==> config.mk <==
export PLATFORM = asap7
export DESIGN_NAME = fetch_stage_flat
export DESIGN_NICKNAME = d
export VERILOG_FILES = /design/src/rtl/core_pkg.sv /design/src/rtl/fetch_stage_if.sv /design/src/rtl/fetch_stage_if_id_reg.sv /design/src/rtl/fetch_stage.sv /design/src/flat_wrapper.sv
export SDC_FILE = /design/constraint.sdc
export NUM_CORES = 1
export LEC_CHECK = 0
export ABC_AREA = 1
export BUFFER_PORTS_ARGS = -buffer_cell BUFx2_ASAP7_75t_R
export CAP_MARGIN = 20
export CORE_MARGIN = 2
export CORE_UTILIZATION = 41
export CORNER = WC
export DETAILED_ROUTE_END_ITERATION = 6
export PLACE_DENSITY = 0.64
export SETUP_SLACK_MARGIN = 10.0
export SYNTH_ARGS = -nofsm -noshare
export SYNTH_HDL_FRONTEND = slang
export SYNTH_SLANG_ARGS = --single-unit
==> constraint.sdc <==
# times in ps, capacitances in fF
create_clock -name clk -period 410 [get_ports clk]
set_input_delay 82 -clock clk [delete_from_list [all_inputs] [get_ports clk]]
set_output_delay 82 -clock clk [all_outputs]
set_load 3 [all_outputs]
==> src/rtl/core_pkg.sv <==
// Shared core definitions: datapath width, reset PC, bubble encoding,
// base opcodes (shared with the control unit) and the IF/ID payload type.
package core_pkg;

    localparam int unsigned XLEN     = 32;
    localparam int unsigned ILEN     = 32;

    localparam logic [XLEN-1:0] RESET_PC  = XLEN'(32'h0000_0000);
    // addi x0,x0,0: decodes as I_type writing x0, so it has no architectural effect
    localparam logic [ILEN-1:0] NOP_INSTR = ILEN'(32'h0000_0013);

    localparam logic [6:0] OP_LW     = 7'b000_0011;
    localparam logic [6:0] OP_SW     = 7'b010_0011;
    localparam logic [6:0] OP_R_TYPE = 7'b011_0011;
    localparam logic [6:0] OP_I_TYPE = 7'b001_0011;
    localparam logic [6:0] OP_JAL    = 7'b110_1111;
    localparam logic [6:0] OP_BEQ    = 7'b110_0011;
    localparam logic [6:0] OP_JALR   = 7'b110_0111;

    typedef struct packed {
        logic [ILEN-1:0] instr;
        logic [XLEN-1:0] pc;
        logic [XLEN-1:0] pc_plus4;
        logic            valid;
    } if_id_t;

    localparam if_id_t IF_ID_BUBBLE = '{
        instr:    NOP_INSTR,
        pc:       '0,
        pc_plus4: '0,
        valid:    1'b0
    };

endpackage

==> src/rtl/fetch_stage_if.sv <==
// Instruction-memory bus between the fetch stage and instruction memory.
//   imem_addr  : fetch address (driven by fetch stage, master)
//   imem_rdata : instruction word, combinational, same cycle (memory, slave)
//   imem_ready : imem_rdata valid this cycle (memory, slave)
interface fetch_stage_if;
    import core_pkg::*;

    logic [XLEN-1:0] imem_addr;
    logic [ILEN-1:0] imem_rdata;
    logic            imem_ready;

    modport master (output imem_addr, input  imem_rdata, input  imem_ready);
    modport slave  (input  imem_addr, output imem_rdata, output imem_ready);
endinterface

==> src/rtl/fetch_stage_if_id_reg.sv <==
// IF/ID pipeline register with flush > stall > bubble-on-not-ready priority.
//   clk, rst      : clock, synchronous active-high reset
//   flush_i       : squash to bubble (beats stall_i)
//   stall_i       : hold current contents
//   fetch_ok_i    : fetched word valid this cycle; otherwise load a bubble
//   payload_i     : fetched instruction, its PC and PC+4
//   payload_o     : registered IF/ID contents
module if_id_reg
    import core_pkg::*;
(
    input  logic   clk,
    input  logic   rst,
    input  logic   flush_i,
    input  logic   stall_i,
    input  logic   fetch_ok_i,
    input  if_id_t payload_i,
    output if_id_t payload_o
);

    if_id_t ifid_q;
    if_id_t ifid_d;

    // Next-state selection
    always_comb begin
        ifid_d = ifid_q;
        if (flush_i) begin
            ifid_d = IF_ID_BUBBLE;
        end else if (stall_i) begin
            ifid_d = ifid_q;
        end else if (!fetch_ok_i) begin
            ifid_d = IF_ID_BUBBLE;
        end else begin
            ifid_d = payload_i;
        end
    end

    always_ff @(posedge clk) begin
        if (rst) begin
            ifid_q <= IF_ID_BUBBLE;
        end else begin
            ifid_q <= ifid_d;
        end
    end

    assign payload_o = ifid_q;

endmodule

==> src/rtl/fetch_stage.sv <==
// RV32I instruction-fetch stage: owns the PC, drives the instruction-memory
// address and feeds the IF/ID register.
//   clk, rst     : clock, synchronous active-high reset
//   stall_f      : hold PC          stall_d : hold IF/ID
//   flush_d      : squash IF/ID     pc_src_e/pc_target_e : execute redirect
//   imem         : instruction-memory bus (master side)
//   instr_d, pc_d, pc_plus4_d, valid_d : registered IF/ID outputs
module fetch_stage
    import core_pkg::*;
(
    input  logic                clk,
    input  logic                rst,
    input  logic                stall_f,
    input  logic                stall_d,
    input  logic                flush_d,
    input  logic                pc_src_e,
    input  logic [XLEN-1:0]     pc_target_e,
    fetch_stage_if.master       imem,
    output logic [ILEN-1:0]     instr_d,
    output logic [XLEN-1:0]     pc_d,
    output logic [XLEN-1:0]     pc_plus4_d,
    output logic                valid_d
);

    logic [XLEN-1:0] pc_f_q;
    logic [XLEN-1:0] pc_f_d;
    logic [XLEN-1:0] pc_f_plus4;
    if_id_t          fetch_payload;
    if_id_t          ifid;

    assign pc_f_plus4 = pc_f_q + XLEN'(4);

    // Next-PC mux: redirect > hold (stall or memory not ready) > sequential
    always_comb begin
        pc_f_d = pc_f_q;
        if (pc_src_e) begin
            // jalr targets may have bit 0 set; it is dropped, never trapped
            pc_f_d = {pc_target_e[XLEN-1:1], 1'b0};
        end else if (stall_f || !imem.imem_ready) begin
            pc_f_d = pc_f_q;
        end else begin
            pc_f_d = pc_f_plus4;
        end
    end

    always_ff @(posedge clk) begin
        if (rst) begin
            pc_f_q <= RESET_PC;
        end else begin
            pc_f_q <= pc_f_d;
        end
    end

    assign imem.imem_addr = pc_f_q;

    always_comb begin
        fetch_payload          = IF_ID_BUBBLE;
        fetch_payload.instr    = imem.imem_rdata;
        fetch_payload.pc       = pc_f_q;
        fetch_payload.pc_plus4 = pc_f_plus4;
        fetch_payload.valid    = 1'b1;
    end

    // A redirect squashes the wrong-path fetch even without flush_d
    if_id_reg u_if_id_reg (
        .clk        (clk),
        .rst        (rst),
        .flush_i    (flush_d | pc_src_e),
        .stall_i    (stall_d),
        .fetch_ok_i (imem.imem_ready),
        .payload_i  (fetch_payload),
        .payload_o  (ifid)
    );

    assign instr_d    = ifid.instr;
    assign pc_d       = ifid.pc;
    assign pc_plus4_d = ifid.pc_plus4;
    assign valid_d    = ifid.valid;

endmodule

==> src/flat_wrapper.sv <==
// flat-port wrapper written by rule: the top's interface ports become plain ports
module fetch_stage_flat import core_pkg::*;
  (clk, rst, stall_f, stall_d, flush_d, pc_src_e, pc_target_e, instr_d, pc_d, pc_plus4_d, valid_d, imem_imem_addr, imem_imem_rdata, imem_imem_ready);
  fetch_stage_if imem_i ();
  input  logic clk;
  input  logic rst;
  input  logic stall_f;
  input  logic stall_d;
  input  logic flush_d;
  input  logic pc_src_e;
  input  logic [XLEN-1:0] pc_target_e;
  output logic [ILEN-1:0] instr_d;
  output logic [XLEN-1:0] pc_d;
  output logic [XLEN-1:0] pc_plus4_d;
  output logic valid_d;
  output wire logic [$bits(imem_i.imem_addr)-1:0] imem_imem_addr;
  input wire logic [$bits(imem_i.imem_rdata)-1:0] imem_imem_rdata;
  input wire logic [$bits(imem_i.imem_ready)-1:0] imem_imem_ready;
  assign imem_imem_addr = imem_i.imem_addr;
  assign imem_i.imem_rdata = imem_imem_rdata;
  assign imem_i.imem_ready = imem_imem_ready;
  fetch_stage u_core (.clk(clk), .rst(rst), .stall_f(stall_f), .stall_d(stall_d), .flush_d(flush_d), .pc_src_e(pc_src_e), .pc_target_e(pc_target_e), .imem(imem_i), .instr_d(instr_d), .pc_d(pc_d), .pc_plus4_d(pc_plus4_d), .valid_d(valid_d));
endmodule
Word-level counts from Yosys, hierarchy flattened
Index checks and enable logic that the tools add are counted.

operators by class
  div/mod/pow operators = 0
  reduce and logical (&&, ||, !) cells = 4
  eq/ne operators = 1
  $add $sub $neg = 1
  multiplexer cells = 3
  bitwise gates (word level) = 1
  multiply operators = 0
  shift operators = 0
  magnitude comparators = 0

operators by type and width
  operator                 count
  $mux W97                 1
  $mux W32                 2
  $add A32 B3 Y32 const B  1
  $reduce_or A2 Y1         2
  $ne A2 B2 Y1 const B     1
  $logic_not A1 Y1         1
  $logic_or A1 B1 Y1       1
  $or A1 B1 Y1             1

word-level totals
  bits in read-only memories = 0
  memories = 0
  latch bits = 0
  bits in registers = 129
  bits in writable memories = 0
  bits of input ports = 71

Depth between registers and ports, before layout
Gate-level depths: netlist (run 1).

  word-level depth = 4
  gate-level depth with buffers = 8
  gate-level depth less buffers = 8

Modules after synthesis
From an unflattened synthesis (run 1), not the netlist that was laid out.

second synthesis, totals
  cells, all modules = 865
  area total of the unflattened synthesis = 112.179 um^2

modules (own cells, without submodules)
  module       area an instance (um^2)  instances  cells an instance
  if_id_reg    72.725                   1          531
  fetch_stage  39.453                   1          334

Worst setup path before layout (run 1)
Ideal clock, no wire load.

  path type = reg2reg
  start = register u_core.pc_f_q[3], in the netlist u_core.imem.imem_addr[3]
  end = register u_core.pc_f_q[19], in the netlist u_core.imem.imem_addr[19]
  stages on the path, launching flop included = 9
  clock period less this slack = 371.9 ps
  required time = 380.1 ps
  path slack = 38.1 ps
  setup time = 29.9 ps
  arrival time = 342.0 ps
  path through = DFFHQNx1 NOR2x2 NAND2x2 NOR2x1 NAND2x2 INVx3 NAND2x1 NAND3x1 AOI21x1

on the way
  longest elaborated chain between the ends = 3

RTL lines
  what                    RTL line           source
  start, declared         fetch_stage.sv:25  logic [XLEN-1:0] pc_f_q;
  start signal, assigned  fetch_stage.sv:50  pc_f_q <= pc_f_d;
  $add A32 B3 Y32         fetch_stage.sv:31  assign pc_f_plus4 = pc_f_q + XLEN'(4);
  $mux W32                fetch_stage.sv:39  end else if (stall_f || !imem.imem_ready) begin
  $mux W32                fetch_stage.sv:36  if (pc_src_e) begin

No other way between the ends. The select of a mux whose other input is x is not followed.
A chain may end at the register's enable or synchronous reset.

Worst setup path in the final report (run 1)
  start = register u_core.pc_f_q[5], in the netlist u_core.imem.imem_addr[5]
  end = register u_core.u_if_id_reg.ifid_q (netlist bit u_core.u_if_id_reg.payload_o[29])

on the way
  longest elaborated chain between the ends = 2

RTL lines
  what                  RTL line                     source
  $add A32 B3 Y32       fetch_stage.sv:31
  $mux W97              fetch_stage_if_id_reg.sv:30  end else if (!fetch_ok_i) begin
  end signal, assigned  fetch_stage_if_id_reg.sv:41  ifid_q <= ifid_d;
  end, declared         fetch_stage_if_id_reg.sv:20  if_id_t ifid_q;

No other way between the ends.

==> results by group, run 1 <==
Run status
  – Outcome: complete, no violations

Setup path
  – Worst path arrival time: 484 ps
  – Worst R2R Setup Slack: 16 ps
  – Slowest Stage Delay on Critical Path: 107 ps
  – Critical path peak fanout: 4
  – Reg2Reg Depth: 9
  – Critical Path RT: 500 ps
  – Crit path capture type: flop
  – CP max stage cell: DFFHQNx1
  – Crit path cell chain: BUFx3, NOR2x1, NAND2x1, NOR2x1, NAND2x1, INVx1, NAND2x1, NAND3x1, AOI21x1
  – Reg2reg end: u_core.u_if_id_reg.payload_o[29]
  – CP most frequent cell: NAND2x1
  – RR Startpoint: u_core.imem.imem_addr[5]
  – Crit start category: flop
  – Critical Setup Path Class: flop to flop

STA
  – Slew @ Worst Pin: 225 ps
  – Fmax: 2.54 GHz
  – Fin crit share: 96.2%
  – Final Skew: 7.83 ps
  – Hold_ws: 16.7 ps
  – Final setup fails: 0
  – Setup WS post-layout: 15.7 ps
  – Fin crit period: 394 ps
  – Slew Limit Fails: 0
  – Slew Limit Headroom: 29.6%
  – Setup TNS: 0 ps
  – RSZ-0062 raised after global routing: yes
  – Final hold vios: 0

Yosys
  – Post-synthesis sequential area ratio: 38.4%
  – Ys async rst share: 0%
  – Syn Std Cell Area: 95.0 um^2
  – Post-synthesis adder-cell area fraction: 0%
  – Unique cell type count in the Yosys netlist: 27
  – Synth Instances: 759
  – Simple-Gate Fraction of Synth Area: 24.4%
  – Post-Syn Area per Cell: 0.125 um^2
  – Ys flop type: DFFHQNx1
  – Xor and xnor area share after synthesis: 2.53%
  – Main combinational cell family by area after synthesis: simple AND/OR/NAND/NOR gates
  – Register bit count reported by yosys: 125
  – YS warnings: 1
  – Compound-Gate Fraction of Synth Area: 24.1%

Placement
  – Routability cong.: 0.559
  – Port bufs: 195
  – Post-place setup slack: 15.3 ps
  – Final HPWL DP: 1.86 mm
  – Cell Area, Placed: 111 um^2

Hold path
  – Hold Path Depth: 3
  – Tightest Hold Check Type: primary input to flop
  – Min-delay src: imem_imem_rdata[2]
  – Hold Path End: u_core.u_if_id_reg.payload_o[67]

Drt
  – Drt drc: 0
  – TritonRoute pass-1 iters: 3
  – DR iter-0 viols: 83
  – Wire per inst: 2.13 um
  – Vias per std cell: 6.30
  – DR vias: 7082
  – Final WL: 2.39 mm
  – Post-DRT Antenna Nets: 0

Clocking
  – Clock slew at reported path FFs: 22 ps
  – TritonCTS Buffers: 17
  – CTS tree: built
  – Sink Count: 125
  – Clk Latency, worst-skew pair: 121 ps
  – Clock root cell: BUFx4
  – CTS max path bufs: 2
  – H-tree depth: 4

Floorplanning
  – Starting Density: 42.3%
  – Die H: 19.2 um
  – Core Region: 225 um^2
  – Row count: 55
  – # IOs: 200
  – Die W: 19.2 um
  – Die ar.: 370 um^2

Global routing
  – GRT Total Usage: 7.76%
  – Number of global-route vias before repair: 6481
  – First-pass GRT wire length: 3.61 mm
  – GRT Residual Overflow: 0
  – Largest net degree at the start of global routing: 45

Power and ir drop
  – VDD IR max: 2.45 mV
  – P per Cell Area: 5770 nW/um^2
  – Leakage Power: 1570 nW

Finish
  – Core Util, Final: 54.0%
  – Share of cells above drive strength 1: 43.1%
  – Layout fillers: 1242
  – Most frequent cells in the layout: BUFx2 (239), DFFHQNx1 (125), INVx1 (123)
  – Area delta synth->final: 27.5%
  – Ant. Diodes: 0
  – Nets: 1073
  – Most common cell after layout, fill and taps aside: BUFx2
  – Fin area: 121 um^2

Run
  – Max Cap Violations: 0
critical path: cells and delay by family (launching register included):
| kind | cells | cell delay [ps] |
|---|---|---|
| AND/OR/NAND/NOR | 6 | 170 |
| flip-flops | 1 | 107 |
| AO/OA/AOI/OAI | 1 | 20 |
| buffers and inverters | 2 | 66 |
flip-flops by register name (all words and copies together), names as in the netlist:
name,cells
u_core.imem.imem_addr,31
u_core.u_if_id_reg.payload_o,94
Yosys cell counts, types with 8 or more instances:
cell type	number	area (um^2)
NOR2x1	52	4.55
BUFx2	41	2.99
AOI21x1	48	5.60
AOI22x1	21	3.06
OAI21x1	20	2.33
AND2x2	79	6.91
AO21x1	10	0.875
INVx1	142	6.21
AO22x1	73	9.58
NAND3x1	15	2.41
NAND2x1	79	6.91
XOR2x2	15	2.41
OA21x2	8	0.816
DFFHQNx1	125	36.5
timing repair:
item,in CTS,in global routing
hold endpoints to repair,25,0
setup endpoints to repair,20,37
setup buffers,17,6
gates resized for setup,11,22
hold buffers,25,0
pin swaps,0,4
cells by family (layout without fill, tap and decap cells):
| kind of cell | count (synthesis) | count (layout) |
|---|---|---|
| AOI/OAI and AO/OA | 184 | 184 |
| DFF | 125 | 125 |
| and+or+nand+nor | 243 | 243 |
| buffers and inverters | 191 | 444 |
| other | 1 | 3 |
| xor gates and xnor gates | 15 | 15 |
metrics by stage:
step,cells,total power [mW]
2_1_floorplan,761,0.361
3_3_place_gp,1045,0.385
3_5_place_dp,1045,0.385
4_1_cts,1118,0.704
5_1_grt,1124,0.719
6_report,1124,0.700
power breakdown:
group / leakage [nW] / switching (mW) / internal [mW]
combinational: 1140 / 0.0484 / 0.0371
clock: 108 / 0.112 / 0.204
sequential: 324 / 0.00439 / 0.292
total: 1570 / 0.165 / 0.533
worst max-delay path by stage:
stage / from / end / slack, ps / cells after the start
after floorplan: u_core.imem.imem_addr[3] / u_core.imem.imem_addr[19] / 38 / 8
after detailed placement: u_core.imem.imem_addr[8] / u_core.u_if_id_reg.payload_o[30] / 15 / 8
after CTS: u_core.imem.imem_addr[5] / u_core.u_if_id_reg.payload_o[29] / 9 / 9
final: u_core.imem.imem_addr[5] / u_core.u_if_id_reg.payload_o[29] / 16 / 9
after global placement: u_core.imem.imem_addr[8] / u_core.imem.imem_addr[29] / 19 / 8
after global routing: u_core.imem.imem_addr[5] / u_core.u_if_id_reg.payload_o[29] / 2 / 9
layout make-up:
| class | instances | area, um^2 | share of cell area, % |
|---|---|---|---|
| clock inverters | 2 | 0.146 | 0.120 |
| clock buffers | 29 | 5.26 | 4.34 |
| inverters | 146 | 6.75 | 5.57 |
| multi-input cells | 442 | 48.8 | 40.3 |
| tie cells | 3 | 0.131 | 0.108 |
| flip-flops and latches | 125 | 36.5 | 30.1 |
| repair buffers | 267 | 20.5 | 16.9 |
| well taps | 110 | 3.21 | 2.65 |
metal layers:
| layer | wire, um | track usage (%) |
|---|---|---|
| M7 | 0 | 0 |
| M6 | 0 | 0 |
| M5 | 112 | 2.63 |
| M4 | 321 | 5.44 |
| M3 | 1020 | 13.8 |
| M2 | 931 | 16.5 |
Note: power is estimated with default switching activity, not from simulation.
==> inputs of run 2 (changes only) <==
- CTS_BUF_LIST: default -> BUFx2_ASAP7_75t_R BUFx4_ASAP7_75t_R BUFx8_ASAP7_75t_R
==> results by group, run 2 (synthesis gave the netlist of run 1 again) <==
Floorplanning
  – Core Region: 225 um^2 (unchanged)
  – Die ar.: 370 um^2 (unchanged)
  – Die H: 19.2 um (unchanged)
  – Row count: 55 (unchanged)
  – Starting Density: 42.3% (unchanged)
  – Die W: 19.2 um (unchanged)
  – # IOs: 200 (unchanged)

Finish
  – Core Util, Final: 53.3% (-0.63 points)
  – Most frequent cells in the layout: BUFx2 (248), INVx1 (125), DFFHQNx1 (125)
  – Max reg flops: 94 (unchanged)
  – Register area: 36.5 um^2 (unchanged)
  – Multi-input logic area: 48.8 um^2 (+0.12%)
  – Layout fillers: 1233 (-0.72%)
  – Share of cells above drive strength 1: 42.8% (-0.25 points)
  – Area delta synth->final: 26.1%
  – Ant. Diodes: 0 (unchanged)
  – Most common cell after layout, fill and taps aside: BUFx2
  – Nets: 1072 (-0.093%)

Hold path
  – Min-delay src: imem_imem_rdata[19]
  – Tightest Hold Check Type: primary input to flop

Power and ir drop
  – VDD IR max: 2.03 mV (-17%)
  – P per Cell Area: 5230 nW/um^2 (-9.4%)
  – Leakage Power: 1530 nW (-2.6%)

Setup path
  – Critical Path RT: 494 ps (-6 ps)
  – Buffer and inverter count on the worst path: 2 (unchanged)
  – Critical path peak fanout: 4 (unchanged)
  – Slowest Stage Delay on Critical Path: 82 ps (-25 ps)
  – Worst Setup SP: u_core.imem.imem_addr[2]
  – Cell family with most CP delay: simple AND/OR/NAND/NOR gates
  – Crit path capture type: flop
  – Worst R2R Setup Slack: 14 ps (-2 ps)
  – Crit start category: flop
  – RR Startpoint: u_core.imem.imem_addr[2]
  – Worst path arrival time: 480 ps (-4 ps)
  – CP most frequent cell: NAND2x1
  – Crit path cell chain: BUFx3, NOR2x2, NAND2x1, NOR2x1, NAND2x1, BUFx2, OAI21x1, NAND3x1, AOI21x1
  – Critical Setup Path Class: flop to flop
  – CP max stage cell: DFFHQNx1

Drt
  – Drt drc: 0 (unchanged)
  – Wire per inst: 2.13 um (+0.13%)
  – DR vias: 7099 (+0.24%)
  – TritonRoute pass-1 iters: 3 (unchanged)
  – DR iter-0 viols: 80 (-3.6%)
  – Final WL: 2.39 mm (about the same)
  – Post-DRT Antenna Nets: 0 (unchanged)
  – Vias per std cell: 6.32 (+0.33%)

STA
  – Final Skew: 7.62 ps (-0.215 ps)
  – Setup TNS: 0 ps (unchanged)
  – RSZ-0062 raised after global routing: yes
  – Slew @ Worst Pin: 228 ps (+2.38 ps)
  – Final setup fails: 0 (unchanged)
  – Slew Limit Headroom: 28.8% (-0.74 points)
  – Fmax: 2.52 GHz (-0.49%)
  – Fin crit period: 396 ps (+1.94 ps)
  – Final hold vios: 0 (unchanged)
  – Slew Limit Fails: 0 (unchanged)
  – Fin crit share: 96.6% (+0.47 points)

Clocking
  – Clk Latency, worst-skew pair: 113 ps (-8 ps)
  – Sink Count: 125 (unchanged)
  – TritonCTS Buffers: 17 (unchanged)
  – CTS max path bufs: 2 (unchanged)
  – Clock root cell: BUFx4
  – CTS tree: built
  – H-tree depth: 4 (unchanged)
  – Clock slew at reported path FFs: 24 ps (+2 ps)

Global routing
  – GRT Residual Overflow: 0 (unchanged)
  – Busiest metal layer after global routing: M2
  – M2 usage: 16.4% (-0.072 points)
  – GRT Total Usage: 7.74% (-0.019 points)
  – First-pass GRT wire length: 3.59 mm (-0.55%)
  – GR Util M3: 13.7% (-0.12 points)
  – Number of global-route vias before repair: 6410 (-1.1%)
  – Largest net degree at the start of global routing: 45 (unchanged)
  – Grt M4 use: 5.56% (+0.12 points)

Placement
  – Port bufs: 195 (unchanged)
  – Final HPWL DP: 1.86 mm (unchanged)
  – Routability cong.: 0.559 (unchanged)

Run status
  – Outcome: complete, no violations

Run
  – Max Cap Violations: 0 (unchanged)
## run 2: cell count changes in the layout (fill, tap and decap cells not counted)
cell / previous run / this run
AND2x2: 79 / 78
BUFx4f: 3 / 0
INVx2: 21 / 23
AND2x4: 0 / 1
BUFx10: 20 / 0
BUFx2: 239 / 248
INVx4: 0 / 1
BUFx24: 1 / 0
BUFx8: 0 / 19
INVx1: 123 / 125
BUFx3: 22 / 12
## run 2: area by class of cell
class / instances / area share (%)
multi-input combinational: 442 / 40.8
sequential: 125 / 30.4
timing repair buffer: 266 / 16.9
inverter: 146 / 5.61
clock buffer: 24 / 3.10
tap: 110 / 2.68
clock inverter: 7 / 0.390
tie: 3 / 0.110
## run 2: worst paths after layout
path                                 endpoint  depth (start not counted)
max          u_core.u_if_id_reg.payload_o[30]                          9
min          u_core.u_if_id_reg.payload_o[84]                          3
max reg2reg  u_core.u_if_id_reg.payload_o[30]                          9
min reg2reg  u_core.u_if_id_reg.payload_o[17]                          3
## run 2: through the flow
| step | instances | power (mW) | instance area, um^2 | setup WS, ps | hold WS [ps] |
|---|---|---|---|---|---|
| 2_1_floorplan | 761 | 0.361 | 95.1 | 38.1 | 91.9 |
| 3_3_place_gp | 1045 | 0.385 | 111 | 18.8 | 97.2 |
| 3_5_place_dp | 1045 | 0.385 | 111 | 15.3 | 98.0 |
| 4_1_cts | 1100 | 0.628 | 117 | 10.7 | 0.137 |
| 5_1_grt | 1123 | 0.646 | 120 | 1.90 | 13.2 |
| 6_report | 1123 | 0.627 | 120 | 13.8 | 24.0 |
## run 2: layer usage
metal | share of wire, % | vias to the layer above | routed length [um]
M4 | 13 | 107 | 316
M3 | 43 | 381 | 1020
M2 | 39 | 3725 | 936
M1 | - | 2884 | -
M5 | 4.7 | 2 | 113
M7 | 0 | - | 0
M6 | 0 | 0 | 0
## run 2: power by group
group / internal (mW) / switching [mW] / leakage, nW
registers: 0.291 / 0.00479 / 324
logic: 0.0365 / 0.0479 / 1130
clock network: 0.137 / 0.107 / 74.5
total: 0.465 / 0.160 / 1530
## run 2: worst reg2reg max path, stage by stage (launching register included)
cell      delay [ps]
DFFHQNx1          82
BUFx3             38
NOR2x2            29
NAND2x1           28
NOR2x1            45
NAND2x1           36
BUFx2             39
OAI21x1           31
NAND3x1           21
AOI21x1           19
## run 2: repair_timing
| action | CTS | global route |
|---|---|---|
| setup buffers | 8 | 14 |
| hold endpoints to repair | 16 | 9 |
| hold buffers | 16 | 9 |
| endpoints found under the setup margin | 14 | 38 |
| pin swaps | 0 | 4 |
| resized for setup | 8 | 18 |
